<file path="src/rtl/pipe_pkg.sv">
// Shared definitions for the 5-stage pipeline backbone: control-word bit
// positions, forwarding select encodings and the canonical NOP.
package pipe_pkg;

    localparam int CTRL_REGWRITE  = 0;
    localparam int CTRL_MEMTOREG  = 1;
    localparam int CTRL_MEMREAD   = 2;
    localparam int CTRL_MEMWRITE  = 3;
    localparam int CTRL_BRANCH_LO = 4;
    localparam int CTRL_BRANCH_HI = 5;
    localparam int CTRL_ALUSRC    = 6;
    localparam int CTRL_ALUOP_LO  = 7;
    localparam int CTRL_ALUOP_HI  = 8;
    localparam int CTRL_JUMP      = 9;

    localparam logic [1:0] FWD_IDEX  = 2'b00;
    localparam logic [1:0] FWD_EXMEM = 2'b10;
    localparam logic [1:0] FWD_MEMWB = 2'b01;

    localparam logic [31:0] NOP_INSTR = 32'h0000_0000;

endpackage

</file>
<file path="src/rtl/pipe_fwd_unit.sv">
// Forwarding compare for one ALU operand: picks EX/MEM, then MEM/WB, else ID/EX.
module pipe_fwd_unit
    import pipe_pkg::*;
#(
    parameter int REG_ADDR_W = 5
) (
    input  logic [REG_ADDR_W-1:0] src_reg,
    input  logic                  exmem_regwrite,
    input  logic [REG_ADDR_W-1:0] exmem_wreg,
    input  logic                  memwb_regwrite,
    input  logic [REG_ADDR_W-1:0] memwb_wreg,
    output logic [1:0]            sel
);

    localparam logic [REG_ADDR_W-1:0] REG_ZERO = {REG_ADDR_W{1'b0}};

    // Younger producer (EX/MEM) wins; register $0 never forwards.
    always_comb begin
        sel = FWD_IDEX;
        if (exmem_regwrite && (exmem_wreg != REG_ZERO) && (exmem_wreg == src_reg)) begin
            sel = FWD_EXMEM;
        end else if (memwb_regwrite && (memwb_wreg != REG_ZERO) && (memwb_wreg == src_reg)) begin
            sel = FWD_MEMWB;
        end else begin
            sel = FWD_IDEX;
        end
    end

endmodule

</file>
<file path="src/rtl/pipe_hazard_regs.sv">
// Pipeline registers, load-use stall, redirect flush and forwarding selects.
// Optional macro PIPE_WB_BYPASS_EN: ID/EX latches the writeback value on a MEM/WB hit.
module pipe_hazard_regs
    import pipe_pkg::*;
#(
    parameter int DATA_W     = 32,
    parameter int REG_ADDR_W = 5,
    parameter int CTRL_W     = 10
) (
    input  logic                  clk,
    input  logic                  reset,
    input  logic [DATA_W-1:0]     if_pc4,
    input  logic [31:0]           if_instr,
    input  logic [CTRL_W-1:0]     id_ctrl,
    input  logic [DATA_W-1:0]     id_rd1,
    input  logic [DATA_W-1:0]     id_rd2,
    input  logic [DATA_W-1:0]     id_imm,
    input  logic [REG_ADDR_W-1:0] id_wreg,
    input  logic [DATA_W-1:0]     ex_alu,
    input  logic [DATA_W-1:0]     ex_store,
    input  logic                  ex_redirect,
    input  logic [DATA_W-1:0]     mem_rdata,
    output logic                  pc_stall,
    output logic [DATA_W-1:0]     ifid_pc4,
    output logic [31:0]           ifid_instr,
    output logic [CTRL_W-1:0]     idex_ctrl,
    output logic [DATA_W-1:0]     idex_rd1,
    output logic [DATA_W-1:0]     idex_rd2,
    output logic [DATA_W-1:0]     idex_imm,
    output logic [REG_ADDR_W-1:0] idex_rs,
    output logic [REG_ADDR_W-1:0] idex_rt,
    output logic [REG_ADDR_W-1:0] idex_wreg,
    output logic [CTRL_W-1:0]     exmem_ctrl,
    output logic [DATA_W-1:0]     exmem_alu,
    output logic [DATA_W-1:0]     exmem_wdata,
    output logic [REG_ADDR_W-1:0] exmem_wreg,
    output logic [CTRL_W-1:0]     memwb_ctrl,
    output logic [DATA_W-1:0]     memwb_alu,
    output logic [DATA_W-1:0]     memwb_rdata,
    output logic [REG_ADDR_W-1:0] memwb_wreg,
    output logic [1:0]            fwd_a,
    output logic [1:0]            fwd_b
);

    localparam logic [DATA_W-1:0]     DATA_ZERO = {DATA_W{1'b0}};
    localparam logic [CTRL_W-1:0]     CTRL_ZERO = {CTRL_W{1'b0}};
    localparam logic [REG_ADDR_W-1:0] REG_ZERO  = {REG_ADDR_W{1'b0}};

    logic [REG_ADDR_W-1:0] ifid_rs_s;
    logic [REG_ADDR_W-1:0] ifid_rt_s;
    logic                  load_use_s;
    logic [DATA_W-1:0]     id_rd1_sel_s;
    logic [DATA_W-1:0]     id_rd2_sel_s;

    assign ifid_rs_s = ifid_instr[21 +: REG_ADDR_W];
    assign ifid_rt_s = ifid_instr[16 +: REG_ADDR_W];

    // Load in EX whose destination is read by the instruction in ID.
    always_comb begin
        load_use_s = 1'b0;
        if (idex_ctrl[CTRL_MEMREAD] && (idex_wreg != REG_ZERO) &&
            ((idex_wreg == ifid_rs_s) || (idex_wreg == ifid_rt_s))) begin
            load_use_s = 1'b1;
        end else begin
            load_use_s = 1'b0;
        end
    end

    // A redirect discards the stalled instruction anyway, so it overrides the stall.
    assign pc_stall = load_use_s & ~ex_redirect;

`ifdef PIPE_WB_BYPASS_EN
    logic [DATA_W-1:0] wb_val_s;
    logic              wb_live_s;

    // Substitute the value being written back this cycle for a stale register-file read.
    always_comb begin
        wb_val_s     = memwb_ctrl[CTRL_MEMTOREG] ? memwb_rdata : memwb_alu;
        wb_live_s    = memwb_ctrl[CTRL_REGWRITE] && (memwb_wreg != REG_ZERO);
        id_rd1_sel_s = id_rd1;
        id_rd2_sel_s = id_rd2;
        if (wb_live_s && (memwb_wreg == ifid_rs_s)) begin
            id_rd1_sel_s = wb_val_s;
        end else begin
            id_rd1_sel_s = id_rd1;
        end
        if (wb_live_s && (memwb_wreg == ifid_rt_s)) begin
            id_rd2_sel_s = wb_val_s;
        end else begin
            id_rd2_sel_s = id_rd2;
        end
    end
`else
    assign id_rd1_sel_s = id_rd1;
    assign id_rd2_sel_s = id_rd2;
`endif

    // IF/ID: flush on redirect, hold on load-use stall, else capture fetch.
    always_ff @(posedge clk or posedge reset) begin
        if (reset) begin
            ifid_pc4   <= DATA_ZERO;
            ifid_instr <= NOP_INSTR;
        end else if (ex_redirect) begin
            ifid_pc4   <= DATA_ZERO;
            ifid_instr <= NOP_INSTR;
        end else if (load_use_s) begin
            ifid_pc4   <= ifid_pc4;
            ifid_instr <= ifid_instr;
        end else begin
            ifid_pc4   <= if_pc4;
            ifid_instr <= if_instr;
        end
    end

    // ID/EX: bubble on redirect or stall, else capture decode.
    always_ff @(posedge clk or posedge reset) begin
        if (reset) begin
            idex_ctrl <= CTRL_ZERO;
            idex_rd1  <= DATA_ZERO;
            idex_rd2  <= DATA_ZERO;
            idex_imm  <= DATA_ZERO;
            idex_rs   <= REG_ZERO;
            idex_rt   <= REG_ZERO;
            idex_wreg <= REG_ZERO;
        end else if (ex_redirect || load_use_s) begin
            idex_ctrl <= CTRL_ZERO;
            idex_rd1  <= DATA_ZERO;
            idex_rd2  <= DATA_ZERO;
            idex_imm  <= DATA_ZERO;
            idex_rs   <= REG_ZERO;
            idex_rt   <= REG_ZERO;
            idex_wreg <= REG_ZERO;
        end else begin
            idex_ctrl <= id_ctrl;
            idex_rd1  <= id_rd1_sel_s;
            idex_rd2  <= id_rd2_sel_s;
            idex_imm  <= id_imm;
            idex_rs   <= ifid_rs_s;
            idex_rt   <= ifid_rt_s;
            idex_wreg <= id_wreg;
        end
    end

    // EX/MEM: always advances, including the redirecting instruction.
    always_ff @(posedge clk or posedge reset) begin
        if (reset) begin
            exmem_ctrl  <= CTRL_ZERO;
            exmem_alu   <= DATA_ZERO;
            exmem_wdata <= DATA_ZERO;
            exmem_wreg  <= REG_ZERO;
        end else begin
            exmem_ctrl  <= idex_ctrl;
            exmem_alu   <= ex_alu;
            exmem_wdata <= ex_store;
            exmem_wreg  <= idex_wreg;
        end
    end

    // MEM/WB: always advances; MemtoReg selection happens downstream.
    always_ff @(posedge clk or posedge reset) begin
        if (reset) begin
            memwb_ctrl  <= CTRL_ZERO;
            memwb_alu   <= DATA_ZERO;
            memwb_rdata <= DATA_ZERO;
            memwb_wreg  <= REG_ZERO;
        end else begin
            memwb_ctrl  <= exmem_ctrl;
            memwb_alu   <= exmem_alu;
            memwb_rdata <= mem_rdata;
            memwb_wreg  <= exmem_wreg;
        end
    end

    pipe_fwd_unit #(.REG_ADDR_W(REG_ADDR_W)) u_fwd_a (
        .src_reg        (idex_rs),
        .exmem_regwrite (exmem_ctrl[CTRL_REGWRITE]),
        .exmem_wreg     (exmem_wreg),
        .memwb_regwrite (memwb_ctrl[CTRL_REGWRITE]),
        .memwb_wreg     (memwb_wreg),
        .sel            (fwd_a)
    );

    pipe_fwd_unit #(.REG_ADDR_W(REG_ADDR_W)) u_fwd_b (
        .src_reg        (idex_rt),
        .exmem_regwrite (exmem_ctrl[CTRL_REGWRITE]),
        .exmem_wreg     (exmem_wreg),
        .memwb_regwrite (memwb_ctrl[CTRL_REGWRITE]),
        .memwb_wreg     (memwb_wreg),
        .sel            (fwd_b)
    );

endmodule

</file>
<file path="config.mk">
export PLATFORM = ihp-sg13g2
export DESIGN_NAME = pipe_hazard_regs
export DESIGN_NICKNAME = d
export VERILOG_FILES = /design/src/rtl/pipe_pkg.sv /design/src/rtl/pipe_fwd_unit.sv /design/src/rtl/pipe_hazard_regs.sv
export SDC_FILE = /design/constraint.sdc
export NUM_CORES = 1
export LEC_CHECK = 0
export ABC_AREA = 1
export BUFFER_PORTS_ARGS = -buffer_cell sg13g2_buf_2
export CAP_MARGIN = 10
export CORE_ASPECT_RATIO = 1.25
export CORE_MARGIN = 20
export CORE_UTILIZATION = 35
export CTS_CLUSTER_DIAMETER = 150
export DETAILED_ROUTE_END_ITERATION = 16
export PLACE_DENSITY = 0.63
export SETUP_SLACK_MARGIN = 0.5
export SLEW_MARGIN = 40
export SYNTH_ARGS = -nofsm -noshare
export SYNTH_HDL_FRONTEND = slang
export SYNTH_SLANG_ARGS = --single-unit
export TNS_END_PERCENT = 50
</file>
<file path="constraint.sdc">
create_clock -name clk -period 10.7 [get_ports clk]
set_input_delay 0.535 -clock clk [delete_from_list [all_inputs] [get_ports clk]]
set_output_delay 0.535 -clock clk [all_outputs]
set_load 0.01 [all_outputs]
</file>
== Yosys cells after proc, flatten, opt, wreduce, memory -nomap -nowiden ==
Cells that the tools add are included.

* Bits in registers: 343
* Input port bits: 274
* Output and inout port bits: 348
* Logic and storage cells: 55

* Equal/unequal tests: 7
* Mux-type cells: 16
* Bitwise logic cells: 2
* Reduce and logical (&&, ||, !) cells: 13

{| class="wikitable"
|+ Operators with widths
! cell !! count
|-
| $mux W32 || 7
|-
| $eq A5 B5 Y1 || 6
|-
| $mux W5 || 3
|-
| $reduce_bool A5 Y1 || 3
|-
| $mux W10 || 1
|-
| $logic_and A1 B1 Y1 || 8
|-
| $mux W2 || 2
|-
| $mux W1 || 3
|-
| $logic_or A1 B1 Y1 || 2
|-
| $ne A2 B2 Y1 const B || 1
|-
| $and A1 B1 Y1 || 1
|-
| $not A1 Y1 || 1
|}

== Longest topological paths before layout ==
* Word-level depth: 6
* Mapped depth: 11

== Cells and area by module ==
From an unflattened synthesis, not the netlist that was laid out.

* Cells, all modules: 821
* Area total of the unflattened synthesis: 21235.7 um^2

{| class="wikitable"
|+ Modules (own cells, without submodules)
! module !! instances !! cells an instance !! area an instance (um^2) !! sequential area each (um^2)
|-
| pipe_hazard_regs || 1 || 733 || 20513.6 || 16803.2
|-
| pipe_fwd_unit || 2 || 44 || 361.0 || 0.0
|}

== Worst setup path after synthesis ==
No wires, ideal clock.

* Path kind: in2out
* Start point: in ex_redirect
* End point: out pc_stall
* Data arrival time: 1.066 ns
* Required time: 10.165 ns
* Slack: 9.099 ns
* Stages on the path: 5
* Buffers on the path: 2
* Path through: inv_1 > buf_1 > buf_1 > nand3_1 > inv_1

* Longest elaborated chain between the ends: 2

{| class="wikitable"
|+ Ends and longest elaborated chain
! item !! line !! text
|-
| start: declaration || pipe_hazard_regs.sv:21 || <nowiki>input logic ex_redirect,</nowiki>
|-
| $not A1 Y1 || pipe_hazard_regs.sv:70 || <nowiki>assign pc_stall = load_use_s & ~ex_redirect;</nowiki>
|-
| $and A1 B1 Y1 || pipe_hazard_regs.sv:70 ||
|-
| end: declaration || pipe_hazard_regs.sv:23 || <nowiki>output logic pc_stall,</nowiki>
|}

No other way between the ends.

== Worst setup path after layout ==
* Start point: reg idex_wreg[0]
* End point: reg idex_rd1[5]

* Longest elaborated chain between the ends: 6
* Elaborated cells between the ends (all ways): 9
* Those cells by class: eq/ne: 2; mux: 2; reduce/logical: 5

{| class="wikitable"
|+ Ends and longest elaborated chain
! item !! line !! text
|-
| start: declaration || pipe_hazard_regs.sv:32 || <nowiki>output logic [REG_ADDR_W-1:0] idex_wreg,</nowiki>
|-
| start signal: assignment || pipe_hazard_regs.sv:140 || <nowiki>idex_wreg <= id_wreg;</nowiki>
|-
| $eq A5 B5 Y1 / $reduce_bool A5 Y1 (equally long branches) || pipe_hazard_regs.sv:62, pipe_hazard_regs.sv:61 ||
|-
| $logic_or A1 B1 Y1 / $logic_and A1 B1 Y1 (equally long branches) || pipe_hazard_regs.sv:62, pipe_hazard_regs.sv:61 ||
|-
| $logic_and A1 B1 Y1 (*) || pipe_hazard_regs.sv:61 || <nowiki>if (idex_ctrl[CTRL_MEMREAD] && (idex_wreg != REG_ZERO) &&</nowiki>
|-
| $mux W1 (*) || pipe_hazard_regs.sv:61 ||
|-
| $logic_or A1 B1 Y1 (*) || pipe_hazard_regs.sv:125 || <nowiki>end else if (ex_redirect || load_use_s) begin</nowiki>
|-
| $mux W32 (*) || pipe_hazard_regs.sv:125 ||
|-
| end signal: assignment || pipe_hazard_regs.sv:135 || <nowiki>idex_rd1 <= id_rd1_sel_s;</nowiki>
|-
| end: declaration || pipe_hazard_regs.sv:27 || <nowiki>output logic [DATA_W-1:0] idex_rd1,</nowiki>
|}

Every way passes the cells marked *; elsewhere a longest branch is shown, timed or not.
A chain may end at the register's enable or synchronous reset.

==> flow_metrics.py <==
metrics = {
    "logic_synthesis": {
        "ys_ff_latch": 343,
        "syn_nets": 1047,
        "synth_top_area_cell": "dfrbpq_1",
        "postSynthCellCount": 773,
        "yosys_warnings": 1,
        "seq_area_frac_synth_pct": 79.9,
        "postSynthAreaPerCell_sq_um": 27.2,
        "syn_area_sq_mm": 0.0210,
        "synthTopCellsByArea": "dfrbpq_1 80%, nor2b_1 5.2%, nand4_1 3.4%",
        "ys_types": 19,
        "yosysTopAreaCellShare_pct": 79.9,
    },
    "cts": {
        "cts_num_sinks": 343,
        "htree_levels": 3,
        "clk_pin_slew_ns": 0.03,
        "cts_setup_buffers": 0,
        "cts_tree": "built",
        "cts_hold_repair.buffers": 0,
        "clk_path_buf_depth": 3,
        "cts_resized": 0,
        "cts-buffers-inserted": 52,
        "cts_root_buf": "buf_8",
        "insertion_delay_ns": 0.32,
    },
    "timing": {
        "fin_ws_ns": 8.55,
        "fmax_ghz": 0.465,
        "slew_viol_final": 0,
        "drv_fanout": 0,
        "fin_worst_skew_ns": 0.0100,
        "finalSetupViolations": 0,
        "fin_crit_sh_pct": 20.1,
        "slew_headroom_pct": 87.3,
        "hold_viol_final": 0,
        "rsz0062_at_grt": "false",
        "max_slew.worst_pin.slew_ns": 0.319,
        "period_needed_ns": 2.15,
        "tns_ns": 0,
        "holdWs_ns": 0.201,
    },
    "power": {
        "peakVddDrop_mv": 1.84,
        "power.density_mw_per_mm2": 105,
        "p_leak_uw": 2.08,
        "power_uw": 3090,
    },
    "detailed_routing": {
        "wl_mm": 57.5,
        "vias_per_cell": 5.58,
        "dr_wl_metal3_mm": 26.6,
        "wl_metal2_mm": 30.2,
        "wl_metal4_um": 615,
        "postRouteAntennaNets": 0,
        "initialDrtViolationCount": 455,
        "first_pass_iters": 5,
        "vias": 8503,
        "route.detailed.drc": 0,
        "wl_per_cell_um": 37.7,
    },
    "grt": {
        "grt_pass1_vias": 9265,
        "grt_first_pass_wirelength_mm": 80.5,
        "grt_max_degree": 9,
        "grt_usage_pct": 8.97,
        "gr-total-overflow": 0,
        "antenna_found_initial": 0,
    },
    "min_path": {
        "worstHoldPathType": "flip-flop to flip-flop",
        "hold_depth": 0,
        "min_from": "exmem_ctrl[7]",
        "hold_end": "memwb_ctrl[7]",
    },
    "floorplan": {
        "start_util_pct": 35.8,
        "core_sq_mm": 0.0587,
        "io_pins": 622,
        "tapCellCount": 0,
        "rows": 71,
        "die_y_um": 314,
        "die_width_um": 259,
        "die_area_sq_mm": 0.0814,
    },
    "critical_path": {
        "cp_max_fo": 8,
        "cp-start-kind": "flip-flop",
        "crit_path_frequent_cell": "buf_1",
        "required_ns": 10.89,
        "arrival_ns": 2.35,
        "cp_cell_sequence": "xnor2_1 -> nand2_1 -> nor2_1 -> nand2_1 -> nand2_2 -> nand2_2 -> nand2_1 -> buf_1 -> buf_1 -> buf_1 -> buf_1 -> buf_1 -> nor2b_1",
        "cp_slowest_stage_delay_ns": 0.25,
        "critPathSlowestCell": "dfrbpq_1",
        "crit_type": "flip-flop to flip-flop",
        "timing.rr.start": "idex_wreg[0]",
        "ff2ff_path_depth": 13,
        "r2r-end": "idex_rd1[5]",
        "regToRegSetupSlack_ns": 8.55,
        "cp-end-kind": "flip-flop",
    },
    "placement": {
        "gp_congestion": 0.645,
        "dpl.hpwl_mm": 48.2,
        "portBuffers": 621,
        "dp.cells": 1466,
        "dp_slack_ns": 8.25,
    },
    "finish": {
        "finalNetCount": 1794,
        "drive_above_1_share_pct": 44.6,
        "antennaDiodeCount": 0,
        "syn_to_final_growth_pct": 39.3,
        "stdcell_count": 1524,
        "fillers": 3195,
    },
    "flow_run": {
        "maxCapViolCount": 0,
    },
    "outcome": {
        "status": "complete, no violations",
    },
}
## state kept, by name, summed over array words and instances (netlist names)
| register | cells |
|---|---|
| idex_rs | 5 |
| idex_rd1 | 32 |
| exmem_wreg | 5 |
| idex_rd2 | 32 |
| memwb_wreg | 5 |
| exmem_wdata | 32 |
| exmem_alu | 32 |
| idex_ctrl | 10 |
| ifid_pc4 | 32 |
| idex_imm | 32 |
| exmem_ctrl | 10 |
| idex_rt | 5 |
| idex_wreg | 5 |
| memwb_alu | 32 |
| memwb_ctrl | 10 |
| ifid_instr | 32 |
| memwb_rdata | 32 |
## cell usage in the layout, fill, tap and decap left out, drive strengths merged
| master | n |
|---|---|
| nand3 | 67 |
| nor2 | 7 |
| dfrbpq | 343 |
| nand2 | 73 |
| buf | 801 |
| nor4 | 3 |
| inv | 6 |
| xor2 | 13 |
| nor2b | 121 |
| nand2b | 1 |
| nand4 | 66 |
| xnor2 | 17 |
| nor3 | 4 |
| a21oi | 2 |
## worst max path at each step
| stage | startpoint | to | cells after the start |
|---|---|---|---|
| after detailed placement | reset | idex_imm[6] | 9 |
| after global placement | reset | idex_imm[5] | 9 |
| final | idex_wreg[0] | idex_rd1[5] | 13 |
| after global routing | idex_wreg[3] | idex_rd1[5] | 13 |
| after CTS | idex_wreg[0] | idex_rd1[5] | 13 |
| after floorplan | reset | exmem_alu[0] | 1 |
## kinds of logic after synthesis
kind of cell,Yosys count,synth area share [%]
XOR/XNOR,30,2.07
flip-flops,343,79.9
AO/OA/AOI/OAI,2,0.0863
buffers and inverters,56,3.24
AND/OR/NAND/NOR,342,14.7
## worst max-delay path, delay by kind of cell, from the launching register on
kind / cells / cell delay (ns)
XOR/XNOR: 1 / 0.12
buffers and inverters: 5 / 0.99
flip-flops: 1 / 0.25
AND/OR/NAND/NOR: 7 / 0.65
## where the power goes
group / switching (uW) / total [uW] / internal, uW
sequential: 20.8 / 1820 / 1790
clock: 363 / 1070 / 710
combinational: 106 / 197 / 90.1
## cell usage after synthesis (all sizes together)
cell type	count
nor3	4
dfrbpq	343
xor2	13
nand3	67
nand4	66
inv	5
a21oi	2
nor2b	121
nand2b	1
nor4	3
nor2	7
xnor2	17
buf	51
nand2	73
## cell type report
cell class	count	area (sq um)	share of cell area, %
Clock buffer	57	2390	8.16
Clock inverter	1	5.44	0.0186
Inverter	5	27.2	0.0929
Multi-Input combinational cell	374	3540	12.1
Sequential cell	343	16800	57.4
Timing Repair Buffer	744	6530	22.3
## stage by stage
step / util (%) / cell area [sq um]
6_report: 49.9 / 29300
2_1_floorplan: - / 21000
4_1_cts: 49.9 / 29300
3_5_place_dp: 45.8 / 26900
5_1_grt: 49.9 / 29300
3_3_place_gp: 45.8 / 26900
## per-layer routing
layer | part of all wire (%) | vias up | track usage, %
Metal2 | 53 | 4045 | 21.7
Metal3 | 46 | 100 | 14.9
Metal5 | 0 | - | 0
Metal1 | - | 4358 | -
Metal4 | 1.1 | 0 | 0.0642
(Power assumes the default switching activity.)
